$ cat src/rtl/dmem_arbiter.sv
// -----------------------------------------------------------------------------
// dmem_arbiter
// Shares the single-port data memory between the CPU MEM stage and a DMA/loader
// port. Every access takes exactly MEM_LAT busy cycles, which are counted
// internally. An IDLE acceptance cycle comes before each access. The CPU wins
// simultaneous requests unless the DMA port has already waited through
// STARVE_MAX consecutive CPU grants.
//
// Ports:
//   clk_i, rst_i          clock (rising edge), asynchronous active-high reset
//   cpu_req_i/we/addr/wdata  MEM-stage access request
//   cpu_stall_o           freeze the pipeline until the CPU access completes
//   cpu_rdata_o           load data, valid when cpu_req_i & ~cpu_stall_o
//   dma_req_i/we/addr/wdata  DMA request, held until dma_done_o
//   dma_gnt_o             DMA access in progress
//   dma_done_o            one-cycle DMA completion pulse
//   dma_rdata_o           registered DMA read data, held until next DMA read
//   mem_addr_o/wdata_o    memory address / write data (0 while idle)
//   mem_read_o            read strobe for every busy cycle of a read
//   mem_write_o           write strobe on the last busy cycle only
//   mem_rdata_i           memory read data, valid on the last busy cycle
// -----------------------------------------------------------------------------
module dmem_arbiter #(
    parameter int MEM_LAT    = 2,
    parameter int STARVE_MAX = 4
) (
    input  logic        clk_i,
    input  logic        rst_i,
    input  logic        cpu_req_i,
    input  logic        cpu_we_i,
    input  logic [31:0] cpu_addr_i,
    input  logic [31:0] cpu_wdata_i,
    output logic        cpu_stall_o,
    output logic [31:0] cpu_rdata_o,
    input  logic        dma_req_i,
    input  logic        dma_we_i,
    input  logic [31:0] dma_addr_i,
    input  logic [31:0] dma_wdata_i,
    output logic        dma_gnt_o,
    output logic        dma_done_o,
    output logic [31:0] dma_rdata_o,
    output logic [31:0] mem_addr_o,
    output logic [31:0] mem_wdata_o,
    output logic        mem_read_o,
    output logic        mem_write_o,
    input  logic [31:0] mem_rdata_i
);
    localparam int CNT_W = $clog2(MEM_LAT + 1);
    localparam int STV_W = $clog2(STARVE_MAX + 1);

    typedef enum logic [1:0] {
        ST_IDLE     = 2'd0,
        ST_CPU_BUSY = 2'd1,
        ST_DMA_BUSY = 2'd2
    } state_t;

    state_t             r_state;
    logic [CNT_W-1:0]   r_cnt;
    logic [STV_W-1:0]   r_starve;
    logic [31:0]        r_addr;
    logic [31:0]        r_wdata;
    logic               r_we;
    logic [31:0]        r_dma_rdata;

    logic               w_busy;
    logic               w_last;
    logic               w_cpu_done;
    logic               w_dma_done;
    logic               w_starved;
    logic               w_cpu_win;

    assign w_busy     = (r_state == ST_CPU_BUSY) || (r_state == ST_DMA_BUSY);
    assign w_last     = w_busy && (r_cnt == CNT_W'(MEM_LAT - 1));
    assign w_cpu_done = (r_state == ST_CPU_BUSY) && w_last;
    assign w_dma_done = (r_state == ST_DMA_BUSY) && w_last;
    // DMA has waited through STARVE_MAX CPU grants: it takes the next slot.
    assign w_starved  = dma_req_i && (r_starve == STV_W'(STARVE_MAX));
    assign w_cpu_win  = cpu_req_i && !w_starved;

    always_ff @(posedge clk_i or posedge rst_i) begin
        if (rst_i) begin
            r_state     <= ST_IDLE;
            r_cnt       <= '0;
            r_starve    <= '0;
            r_addr      <= '0;
            r_wdata     <= '0;
            r_we        <= 1'b0;
            r_dma_rdata <= '0;
        end else begin
            case (r_state)
                ST_IDLE: begin
                    r_cnt <= '0;
                    if (w_cpu_win) begin
                        r_state  <= ST_CPU_BUSY;
                        r_addr   <= cpu_addr_i;
                        r_wdata  <= cpu_wdata_i;
                        r_we     <= cpu_we_i;
                        // Only grants taken while DMA is waiting count
                        // toward starvation.
                        r_starve <= dma_req_i ? (r_starve + 1'b1) : '0;
                    end else if (dma_req_i) begin
                        r_state  <= ST_DMA_BUSY;
                        r_addr   <= dma_addr_i;
                        r_wdata  <= dma_wdata_i;
                        r_we     <= dma_we_i;
                        r_starve <= '0;
                    end else begin
                        r_starve <= '0;
                    end
                end
                ST_CPU_BUSY, ST_DMA_BUSY: begin
                    if (w_last) begin
                        r_state <= ST_IDLE;
                        r_cnt   <= '0;
                        if (w_dma_done && !r_we) begin
                            r_dma_rdata <= mem_rdata_i;
                        end
                    end else begin
                        r_cnt <= r_cnt + 1'b1;
                    end
                end
                default: begin
                    r_state <= ST_IDLE;
                    r_cnt   <= '0;
                end
            endcase
        end
    end

    // Memory side is driven only while an access is in flight; a write
    // strobes once on the final cycle so that each store commits exactly once.
    assign mem_addr_o  = w_busy ? r_addr  : 32'h0;
    assign mem_wdata_o = w_busy ? r_wdata : 32'h0;
    assign mem_read_o  = w_busy && !r_we;
    assign mem_write_o = w_last && r_we;

    // The stall drops in the completion cycle so that the pipeline advances
    // on the same edge that the FSM returns to IDLE.
    assign cpu_stall_o = cpu_req_i && !w_cpu_done;
    assign cpu_rdata_o = (w_cpu_done && !r_we) ? mem_rdata_i : 32'h0;

    assign dma_gnt_o   = (r_state == ST_DMA_BUSY);
    assign dma_done_o  = w_dma_done;
    assign dma_rdata_o = r_dma_rdata;

endmodule

$ cat config.mk
export PLATFORM = ihp-sg13g2
export DESIGN_NAME = dmem_arbiter
export DESIGN_NICKNAME = d
export VERILOG_FILES = /design/src/rtl/dmem_arbiter.sv
export SDC_FILE = /design/constraint.sdc
export NUM_CORES = 1
export LEC_CHECK = 0
export CORE_AREA = 25 25 148 151
export DETAILED_ROUTE_END_ITERATION = 7
export DIE_AREA = 0 0 173 176
export DONT_BUFFER_PORTS = 1
export PLACE_DENSITY = 0.95
export SYNTH_ARGS = -nofsm -noshare
export SYNTH_HDL_FRONTEND = slang
export SYNTH_SLANG_ARGS = --single-unit
$ cat constraint.sdc
create_clock -name clk_i -period 6.1 [get_ports clk_i]
set_input_delay 0.305 -clock clk_i [delete_from_list [all_inputs] [get_ports clk_i]]
set_output_delay 0.305 -clock clk_i [all_outputs]
set_load 0.02 [all_outputs]
==> results of run 1 <==
[routing by layer]
metal,GRT usage (%),vias up
Metal1,-,1656
Metal2,22.7,1605
Metal4,0.292,0
Metal3,15.9,56
Metal5,0,-
[path summary, 6_finish.rpt]
check,start,endpoint,slack (ns),cells past startpoint
min in group asynchronous,rst_i,r_addr[18],0.26,1
max in group asynchronous,rst_i,r_wdata[29],4.76,6
hold reg to reg,r_cnt[0],r_cnt[0],0.27,1
setup reg to reg,r_starve[0],r_addr[23],3.91,8
setup / recovery,r_starve[0],r_addr[23],3.91,8
hold / removal,mem_rdata_i[27],dma_rdata_o[27],0.11,1
[registers in the layout (all words and copies together) (netlist names)]
register     cells
r_starve         3
dma_rdata_o     32
r_addr          32
r_we             1
r_wdata         32
r_cnt            2
r_state          2
[cell usage in the layout, fill, tap and decap left out, types with 2 or more instances in the layout]
| cell | instances |
|---|---|
| a21oi_1 | 2 |
| and2_1 | 98 |
| buf_1 | 55 |
| buf_8 | 16 |
| dfrbpq_1 | 104 |
| inv_1 | 11 |
| mux2_1 | 155 |
| mux2_2 | 8 |
| nand2_1 | 3 |
| nand3b_1 | 3 |
| nor2_1 | 5 |
| nor2_2 | 2 |
| nor2b_1 | 3 |
| o21ai_1 | 8 |
| or2_1 | 2 |
[synth_stat cells (all sizes together) (2+ instances only)]
| cell | number |
|---|---|
| nor3 | 2 |
| buf | 31 |
| nand3b | 3 |
| or2 | 2 |
| nand2 | 3 |
| mux2 | 163 |
| a21oi | 2 |
| nand2b | 2 |
| nor2b | 4 |
| and2 | 98 |
| nor2 | 7 |
| inv | 3 |
| o21ai | 8 |
| dfrbpq | 104 |
[cell type report]
cell class	count	share of cell area (%)
clock inverter	8	0.429
timing repair buffer	55	3.93
sequential	104	50.1
multi-input combinational	297	41.5
inverter	3	0.161
clock buffer	17	3.86
[worst max-delay path: cells and delay by family, from the launching register on]
family | cells | cell delay, ns
buffers and inverters | 4 | 1.03
flip-flops | 1 | 0.23
AND/OR/NAND/NOR | 1 | 0.13
multiplexers | 2 | 0.34
AO/OA/AOI/OAI | 1 | 0.33
[cells by family (layout without fill, tap and decap cells)]
kind of cell / Yosys count / after routing / synth area share, %
AOI/OAI and AO/OA: 11 / 11 / 1.02
muxes: 163 / 163 / 29.9
DFF: 104 / 104 / 51.2
buffers and inverters: 34 / 83 / 6.37
and+or+nand+nor: 122 / 122 / 11.3
xor gates and xnor gates: 1 / 1 / 0.146
[power by group through the flow]
stage	clock, mW	combinational, mW	sequential (mW)
floorplan	0	0.914	1.52
global placement	0	1.01	1.57
detailed placement	0	1.03	1.58
CTS	0.372	1.04	1.57
global route	0.395	1.10	1.60
finish	0.363	1.02	1.57
[per-stage QoR]
step / utilization, % / instance area (µm²) / hold WS, ns
2_1_floorplan: - / 9940 / 0.246
3_3_place_gp: 65.7 / 9730 / 0.258
3_5_place_dp: 65.7 / 9730 / 0.263
4_1_cts: 68.6 / 10200 / 0.0918
5_1_grt: 68.6 / 10200 / 0.0662
6_report: 68.6 / 10200 / 0.106
==> metrics.txt, run 1 <==
status complete, but fails checks; failing checks fanout limit; CP arrival 2.40 ns; Vias 3317; P_int 2.03 mW; register area 0.00509 mm²; number of CTS-inserted buffers 17; syn_nets ~600; largest net degree at the start of global routing 17; # port buffers 0; uppermost layer routed Metal4; placed insts ~460; Post-DRT Antenna Nets 0; Final Power 2.95 mW; slowest cell on the critical path o21ai_1; Clock transition at path regs approximately 0.040 ns; top-area cell type share of the netlist area 51.2%; HPWL after DPL 19300 µm; H-tree depth 4; Worst Clk Skew 0.00419 ns; RSZ-0062 raised after global routing false; DRC Markers 0; Final #Nets 644; Via-to-Cell Ratio 6.85; Finished Layout Cells 484; area leader, netlist dfrbpq_1; Critical Path, Cell by Cell or2_1, o21ai_1, buf_1, buf_1, buf_1, buf_1, mux2_2, mux2_1; number of antenna violations at the first check in global routing 0; Max stage delay on crit path 0.33 ns; hold buffer count at cts 0; row cnt 32; switching pwr 0.919 mW; synthesized area per cell 22.9 µm²; DRT iter0 DRCs between 200 and 250; routed wl Metal4 ~530 µm; Area growth, synth to finish 2.19%; Place WS 3.88 ns; worst skew pair latency around 0.33 ns; IO Pins 299; top cells by area, synth dfrbpq_1 (51%), mux2_1 (28%), and2_1 (8.9%), buf_8 (3.3%), mux2_2 (1.6%); post-CTS setup buffers 0; Mapped Area 0.00994 mm²; Die X 173 µm; Worst setup EP type register; Hold WC Path Type in2reg; Synth Register Bits 104; Synth cell types 26; minimum clock period 2.19 ns; overall die area a little over 0.03 mm²; GR Overflow Total 0; Resize count post-CTS 0; initial core utilization ~67%; Clk network pwr share 12.3%; first-pass GRT wire length 31500 µm; Flop pwr share about 53%; critical path class reg2reg; GRT Total Usage 9.51%; Max Slew Vio Count 0; Gate power share 34.6%; max frequency around 460 MHz; Post-Syn Instances roughly 440; Core Box Area 0.0148 mm²; Clock Path Buffers 2; Tightest Pin Transition 0.402 ns; Ys Warns 1; FILL cells roughly 640; setup_tns 0 ns; Die H 176 µm; Lkg Pwr 364 nW; post-route clock period utilization 35.8%; critical-path maximum fanout 8; Metal3 routed WL 10700 µm; Max-slew headroom between 80% and 90%; CTS root buffer buf_4; gpl congestion 0.626; CTS Sinks 104; routed len/inst about 46 µm; maxcap violations 0; Sw Share 31.1%; TAP cells 0; Detailed Routing Iterations Pass 1 4; Peak supply drop 3.19 mV; max-fanout violation count 1; n_diodes 0; CTS tree built; Crit path required time 6.31 ns; post-synthesis sequential area ratio 51.2%; endpoints failing hold 0; share of post-route cells with drive strength above 1 about 6.2%; Final Setup Violations 0; Total Wirelength 22500 µm; area of the multi-input gates ~0.0042 mm²; Most used DFF post-synth dfrbpq_1; post-route setup slack 3.91 ns; vias in the first global route 3581; type of origin of the critical path register; DRT Metal2 WL 11300 µm; Critical Path Most Common Cell buf_1; Power Dens Cells 291 mW/mm²
Note: power is estimated with default switching activity, not from simulation.
==> inputs of run 2 (changes only) <==
Settings changed: ABC_AREA set to 1, CORE_AREA 25 25 148 151 to 25 25 159 162, DIE_AREA 0 0 173 176 to 0 0 184 187, PLACE_DENSITY 0.95 to 0.93.
Clock period 6.1 ns to 2.2 ns, I/O delays scaled along.
==> metrics.txt, run 2 <==
Ys Warns 1 (unchanged); IO Pins 299 (unchanged); maxcap violations 0 (unchanged); Total Wirelength 35700 µm (was 22500 µm); first-pass GRT wire length 50800 µm (was 31500 µm); initial core utilization 62.8% (was 67.2%); area of the multi-input gates 0.00425 mm² (was 0.00421 mm²); largest net degree at the start of global routing 68 (was 17); row cnt 35 (was 32); DRC Markers 0 (unchanged); post-synthesis sequential area ratio 45.9% (was 51.2%); WHS Endpoint r_wdata[10] (was dma_rdata_o[27]); CTS Sinks 104 (unchanged); TAP cells 0 (unchanged); Power Dens Cells 605 mW/mm² (was 291 mW/mm²); Mapped Area 0.0111 mm² (was 0.00994 mm²); post-CTS setup buffers 0 (unchanged); Most used DFF post-synth dfrbpq_1 (unchanged); slowest cell on the critical path nand3_1 (was o21ai_1); status complete, but fails checks (unchanged); Synth cell types 22 (was 26); hold path depth 3 (was 1); max frequency slightly below 500 MHz; DRT iter0 DRCs 641 (was 203); Clock transition at path regs 0.04 ns (about the same); failing checks fanout limit (unchanged); worst r2r dst r_wdata[4] (was r_addr[23]); register area 0.00509 mm² (unchanged); RSZ-0062 raised after global routing false (unchanged); Tightest Pin Transition 0.450 ns (was 0.402 ns); Critical Path Most Common Cell buf_1 (unchanged); GR Overflow Total 0 (unchanged); Detailed Routing Iterations Pass 1 5 (was 4); CP Depth 7 (was 8); Worst setup EP type primary output (was register); FILL cells 616 (was 635); max-fanout violation count 1 (unchanged); number of antenna violations at the first check in global routing 0 (unchanged); Vias 6695 (was 3317); H-tree depth 4 (unchanged); Place WS 0.628 ns (was 3.88 ns); WP buf/inv 4 (unchanged); number of CTS-inserted buffers 17 (unchanged); setup_tns 0 ns (unchanged); CP arrival 1.91 ns (was 2.40 ns); routed len/inst 33.7 µm (was 46.5 µm); most frequent cell after synthesis nand2_1 (was mux2_1); synthesized area per cell 13.0 µm² (was 22.9 µm²); critical-path maximum fanout 8 (unchanged); type of origin of the critical path register (unchanged); # port buffers 0 (unchanged); top cells by area, synth dfrbpq_1 (46%), nand2_1 (15%), nand3_1 (11%), inv_1 (8.3%), nor2b_1 (5.5%) (was dfrbpq_1 (51%), mux2_1 (28%), and2_1 (8.9%), buf_8 (3.3%), mux2_2 (1.6%)); share of post-route cells with drive strength above 1 2.55% (was 6.20%); Lkg Pwr 370 nW (was 364 nW); HPWL after DPL 22600 µm (was 19300 µm); overall die area 0.0344 mm² (was 0.0304 mm²); area leader, netlist dfrbpq_1 (unchanged); most frequent cells in the layout nand2_1 (231), inv_1 (177), dlygate4sd3_1 (159) (was mux2_1 (155), dfrbpq_1 (104), and2_1 (98)); Via-to-Cell Ratio 6.32 (was 6.85); Clock Path Buffers 2 (unchanged); worst min-delay path startpoint cpu_req_i (was mem_rdata_i[27]); top cells by count, synth nand2_1 (231), inv_1 (169), nand3_1 (132) (was mux2_1 (155), dfrbpq_1 (104), and2_1 (98)); critical path class reg2out (was reg2reg); Max Slew Vio Count 0 (unchanged); Resize count post-CTS 0 (unchanged); Synth Register Bits 104 (unchanged); GRT Total Usage 13.6% (was 9.51%); Peak supply drop 10.1 mV (was 3.19 mV); syn_nets 1016 (was 601); minimum clock period 2.02 ns; post-route setup slack 0.180 ns (was 3.91 ns); Die H 187 µm (was 176 µm); Max stage delay on crit path 0.32 ns (was 0.33 ns); R2R cell count 10 (was 8); n_diodes 0 (unchanged); Post-Syn Instances 850 (was 435); endpoints failing hold 0 (unchanged); post-route clock period utilization 91.8%; Hold WC Path Type in2reg (unchanged); Worst Clk Skew 0.00455 ns (was 0.00419 ns); Critical Path, Cell by Cell inv_1, nor2_1, nand3_1, buf_1, buf_1, buf_1, nor2_1 (was or2_1, o21ai_1, buf_1, buf_1, buf_1, buf_1, mux2_2, mux2_1); CP delay by family, top simple AND/OR/NAND/NOR gates (was buffers and inverters); Worst R2R Setup Slack 0.37 ns (was 3.91 ns); Final Setup Violations 0 (unchanged); Post-DRT Antenna Nets 0 (unchanged); Core Box Area 0.0177 mm² (was 0.0148 mm²); Die X 184 µm (was 173 µm); Area growth, synth to finish 25.4% (was 2.19%); gpl congestion 0.612 (was 0.626); Crit path required time 2.09 ns (was 6.31 ns); vias in the first global route 6347 (was 3581); worst skew pair latency 0.34 ns (was 0.33 ns); CTS tree built (unchanged); Max-slew headroom 82.0% (was 84.0%); CTS root buffer buf_4 (unchanged); Final #Nets 1220 (was 644); most common cell after layout, fill and taps aside nand2_1 (was mux2_1); r2r startpoint r_starve[0] (unchanged); top-area cell type share of the netlist area 45.9% (was 51.2%)
run 2: what timing repair did:
action | CTS | global route
hold endpoints to repair | 98 | 0
hold buffers | 159 | 0
setup endpoints to repair | 0 | 0
run 2: worst register-to-register path, stage by stage (launching register included):
cell and delay [ns]:
dfrbpq_1 0.22, nor2_1 0.10, nand2_2 0.16, nand2_1 0.16, buf_1 0.17, buf_1 0.16, buf_1 0.19, nand2_1 0.08
nand3_1 0.04, dlygate4sd3_1 0.38, nand2_1 0.06
run 2: cells by family (layout without fill, tap and decap cells):
family                    Yosys count  in the layout  synth area share (%)
DFF                               104            104                  45.9
and+or+nand+nor                   482            482                  35.1
xor gates and xnor gates            2              2                 0.262
buffers and inverters             227            437                  15.8
AOI/OAI and AO/OA                  35             35                  2.90
run 2: worst max path at each step:
stage,startpoint,endpoint
global route,r_state[0],cpu_rdata_o[28]
finish,r_state[0],cpu_rdata_o[28]
floorplan,rst_i,dma_rdata_o[0]
CTS,r_state[0],cpu_rdata_o[22]
detailed placement,r_state[0],cpu_rdata_o[22]
global placement,r_state[0],cpu_rdata_o[23]
run 2: layout make-up:
type | count | share of cell area, %
multi-input cells | 519 | 30.5
flip-flops and latches | 104 | 36.6
clock inverters | 8 | 0.313
clock buffers | 17 | 2.82
inverters | 171 | 6.72
repair buffers | 241 | 23.0
run 2: where the power goes:
part	switching, mW	internal, mW	total [mW]
clock network	0.469	0.560	1.03
logic	1.74	1.23	2.97
registers	0.562	3.84	4.41
run 2: per-stage QoR:
| stage | instance area [µm²] | hold slack (ns) | std cells | utilization, % | power, mW |
|---|---|---|---|---|---|
| 6_report | 13900 | 0.00786 | 1060 | 78.8 | 8.41 |
| 5_1_grt | 13900 | 0.000729 | 1060 | 78.8 | 8.80 |
| 4_1_cts | 13900 | 0.00100 | 1060 | 78.8 | 8.25 |
| 3_5_place_dp | 10900 | 0.242 | 876 | 61.6 | 6.76 |
| 3_3_place_gp | 10900 | 0.241 | 876 | 61.6 | 6.67 |
| 2_1_floorplan | 11100 | 0.232 | 850 | - | 6.31 |
run 2: per-layer routing:
layer   routed length, µm  global-route usage [%]  vias to the layer above
Metal1                  -                       -                     3042
Metal2              18600                    37.5                     3161
Metal3              13700                    18.2                      485
Metal4               3400                    1.45                        7
Metal5                 39                       0                        -
==> inputs of run 3 (changes only) <==
Settings changed: ABC_AREA 1 to unset, CORE_AREA 25 25 159 162 to 25 25 153 156, DIE_AREA 0 0 184 187 to 0 0 178 181, PLACE_DENSITY 0.93 to 0.92.
==> metrics.txt, run 3 (same netlist as run 1, synthesis figures left out) <==
critical-path maximum fanout 8 (unchanged); Lkg Pwr 375 nW (was 370 nW); worst r2r dst r_addr[25] (was r_wdata[4]); post-route clock period utilization 98.8% (was 91.8%); share of post-route cells with drive strength above 1 5.64% (was 2.55%); overall die area 0.0322 mm² (was 0.0344 mm²); Clock transition at path regs 0.04 ns (about the same); Hold WC Path Type in2reg (unchanged); max-fanout violation count 1 (unchanged); Core Box Area 0.0163 mm² (was 0.0177 mm²); Die X 178 µm (was 184 µm); CTS tree built (unchanged); worst hold slack 0.0125 ns (was 0.00786 ns); Layout Utilization 77.7% (was 78.8%); CTS Sinks 104 (unchanged); hold path depth 2 (was 3); first-pass GRT wire length 37400 µm (was 50800 µm); Resize count post-CTS 0 (unchanged); worst skew pair latency 0.34 ns (about the same); CP arrival 2.39 ns (was 1.91 ns); GR Overflow Total 0 (unchanged); number of antenna violations at the first check in global routing 0 (unchanged); Vias 4278 (was 6695); max frequency 460 MHz (was 495 MHz); IO Pins 299 (unchanged); Max-slew headroom 87.8% (was 82.0%); Area growth, synth to finish 27.8% (was 25.4%); Worst setup EP type register (was primary output); maxcap violations 0 (unchanged); HPWL after DPL 19000 µm (was 22600 µm); R2R cell count 10 (unchanged); status complete, but fails checks (unchanged); most common cell after layout, fill and taps aside mux2_1 (was nand2_1); # port buffers 0 (unchanged); TAP cells 0 (unchanged); slowest cell on the critical path dlygate4sd3_1 (was nand3_1); WHS Endpoint r_addr[6] (was r_wdata[10]); area of the multi-input gates 0.00421 mm² (was 0.00425 mm²); initial core utilization 60.8% (was 62.8%); Place WS 0.538 ns (was 0.628 ns); GRT Total Usage 10.8% (was 13.6%); Power Dens Cells 683 mW/mm² (was 605 mW/mm²); post-route setup slack 0.0263 ns (was 0.180 ns); Tightest Pin Transition 0.306 ns (was 0.450 ns); Clock Path Buffers 2 (unchanged); minimum clock period 2.17 ns (was 2.02 ns); Max Slew Vio Count 0 (unchanged); Detailed Routing Iterations Pass 1 4 (was 5); Peak supply drop 6.84 mV (was 10.1 mV); FILL cells 500 (was 616); number of CTS-inserted buffers 17 (unchanged); gpl congestion 0.633 (was 0.612); Worst Clk Skew 0.00560 ns (was 0.00455 ns); Final Setup Violations 0 (unchanged); Die H 181 µm (was 187 µm); type of origin of the critical path register (unchanged); Post-DRT Antenna Nets 0 (unchanged); worst min-delay path startpoint cpu_addr_i[6] (was cpu_req_i); n_diodes 0 (unchanged); Final #Nets 798 (was 1220); row cnt 34 (was 35); DRC Markers 0 (unchanged); register area 0.00509 mm² (unchanged); r2r startpoint r_starve[0] (unchanged); Total Wirelength 29300 µm (was 35700 µm); Critical Path Most Common Cell buf_2 (was buf_1); vias in the first global route 4222 (was 6347); critical path class reg2reg (was reg2out); Crit path required time 2.42 ns (was 2.09 ns); largest net degree at the start of global routing 17 (was 68); routed len/inst 46.0 µm (was 33.7 µm); H-tree depth 4 (unchanged); failing checks fanout limit (unchanged); most frequent cells in the layout mux2_1 (155), dlygate4sd3_1 (148), dfrbpq_1 (104) (was nand2_1 (231), inv_1 (177), dlygate4sd3_1 (159)); Max stage delay on crit path 0.40 ns (was 0.32 ns); Worst R2R Setup Slack 0.03 ns (was 0.37 ns); Critical Path, Cell by Cell or2_1, o21ai_1, buf_8, buf_16, buf_2, buf_2, buf_1, mux2_2, dlygate4sd3_1, mux2_1 (was inv_1, nor2_1, nand3_1, buf_1, buf_1, buf_1, nor2_1); CTS root buffer buf_4 (unchanged); endpoints failing hold 0 (unchanged); Via-to-Cell Ratio 6.71 (was 6.32); DRT iter0 DRCs 342 (was 641)
run 3: how the worst max path moves through the flow:
stage,start,end,slack [ns],cells after the start
floorplan,rst_i,dma_rdata_o[0],0.09,1
CTS,r_starve[0],r_addr[25],0.16,10
detailed placement,r_starve[0],r_addr[25],0.54,9
global placement,r_starve[0],r_addr[26],0.59,9
finish,r_starve[0],r_addr[25],0.03,10
global route,r_starve[0],r_addr[25],-0.08,10
run 3: final cells by class:
| type | instances | share of cell area, % |
|---|---|---|
| Timing Repair Buffer | 209 | 23.2 |
| Sequential cell | 104 | 40.1 |
| Multi-Input combinational cell | 297 | 33.2 |
| Clock inverter | 8 | 0.343 |
| Clock buffer | 17 | 3.09 |
| Inverter | 3 | 0.129 |
run 3: power by group:
| group | internal [mW] | total [mW] | switching, mW |
|---|---|---|---|
| Sequential | 3.83 | 4.40 | 0.570 |
| Combinational | 1.52 | 3.25 | 1.73 |
| Clock | 0.560 | 1.03 | 0.474 |
| Total | 5.90 | 8.68 | 2.78 |
run 3: repair_timing:
| action | CTS | global route |
|---|---|---|
| endpoints found under the hold margin | 88 | 24 |
| setup buffers | 0 | 0 |
| hold buffers | 102 | 46 |
run 3: through the flow:
stage / instance area, µm² / TNS, ns / total power [mW] / cells
floorplan: 9940 / 0 / 6.75 / 435
global placement: 9850 / 0 / 7.20 / 465
detailed placement: 9850 / 0 / 7.28 / 465
CTS: 12000 / 0 / 8.46 / 592
global route: 12700 / -0.251 / 9.04 / 638
finish: 12700 / 0 / 8.68 / 638
run 3: critical path, delay by kind of cell, from the launching register on:
family,cells,cell delay (ns)
simple gates,1,0.13
compound gates,1,0.13
buf+inv,6,1.19
flops,1,0.23
mux,2,0.37
run 3: per-layer routing:
layer	vias to the layer above	routed length (µm)	track usage [%]
Metal5	-	30	0
Metal4	2	1350	0.248
Metal3	187	12300	16.6
Metal2	2111	15600	27.4
Metal1	1978	-	-
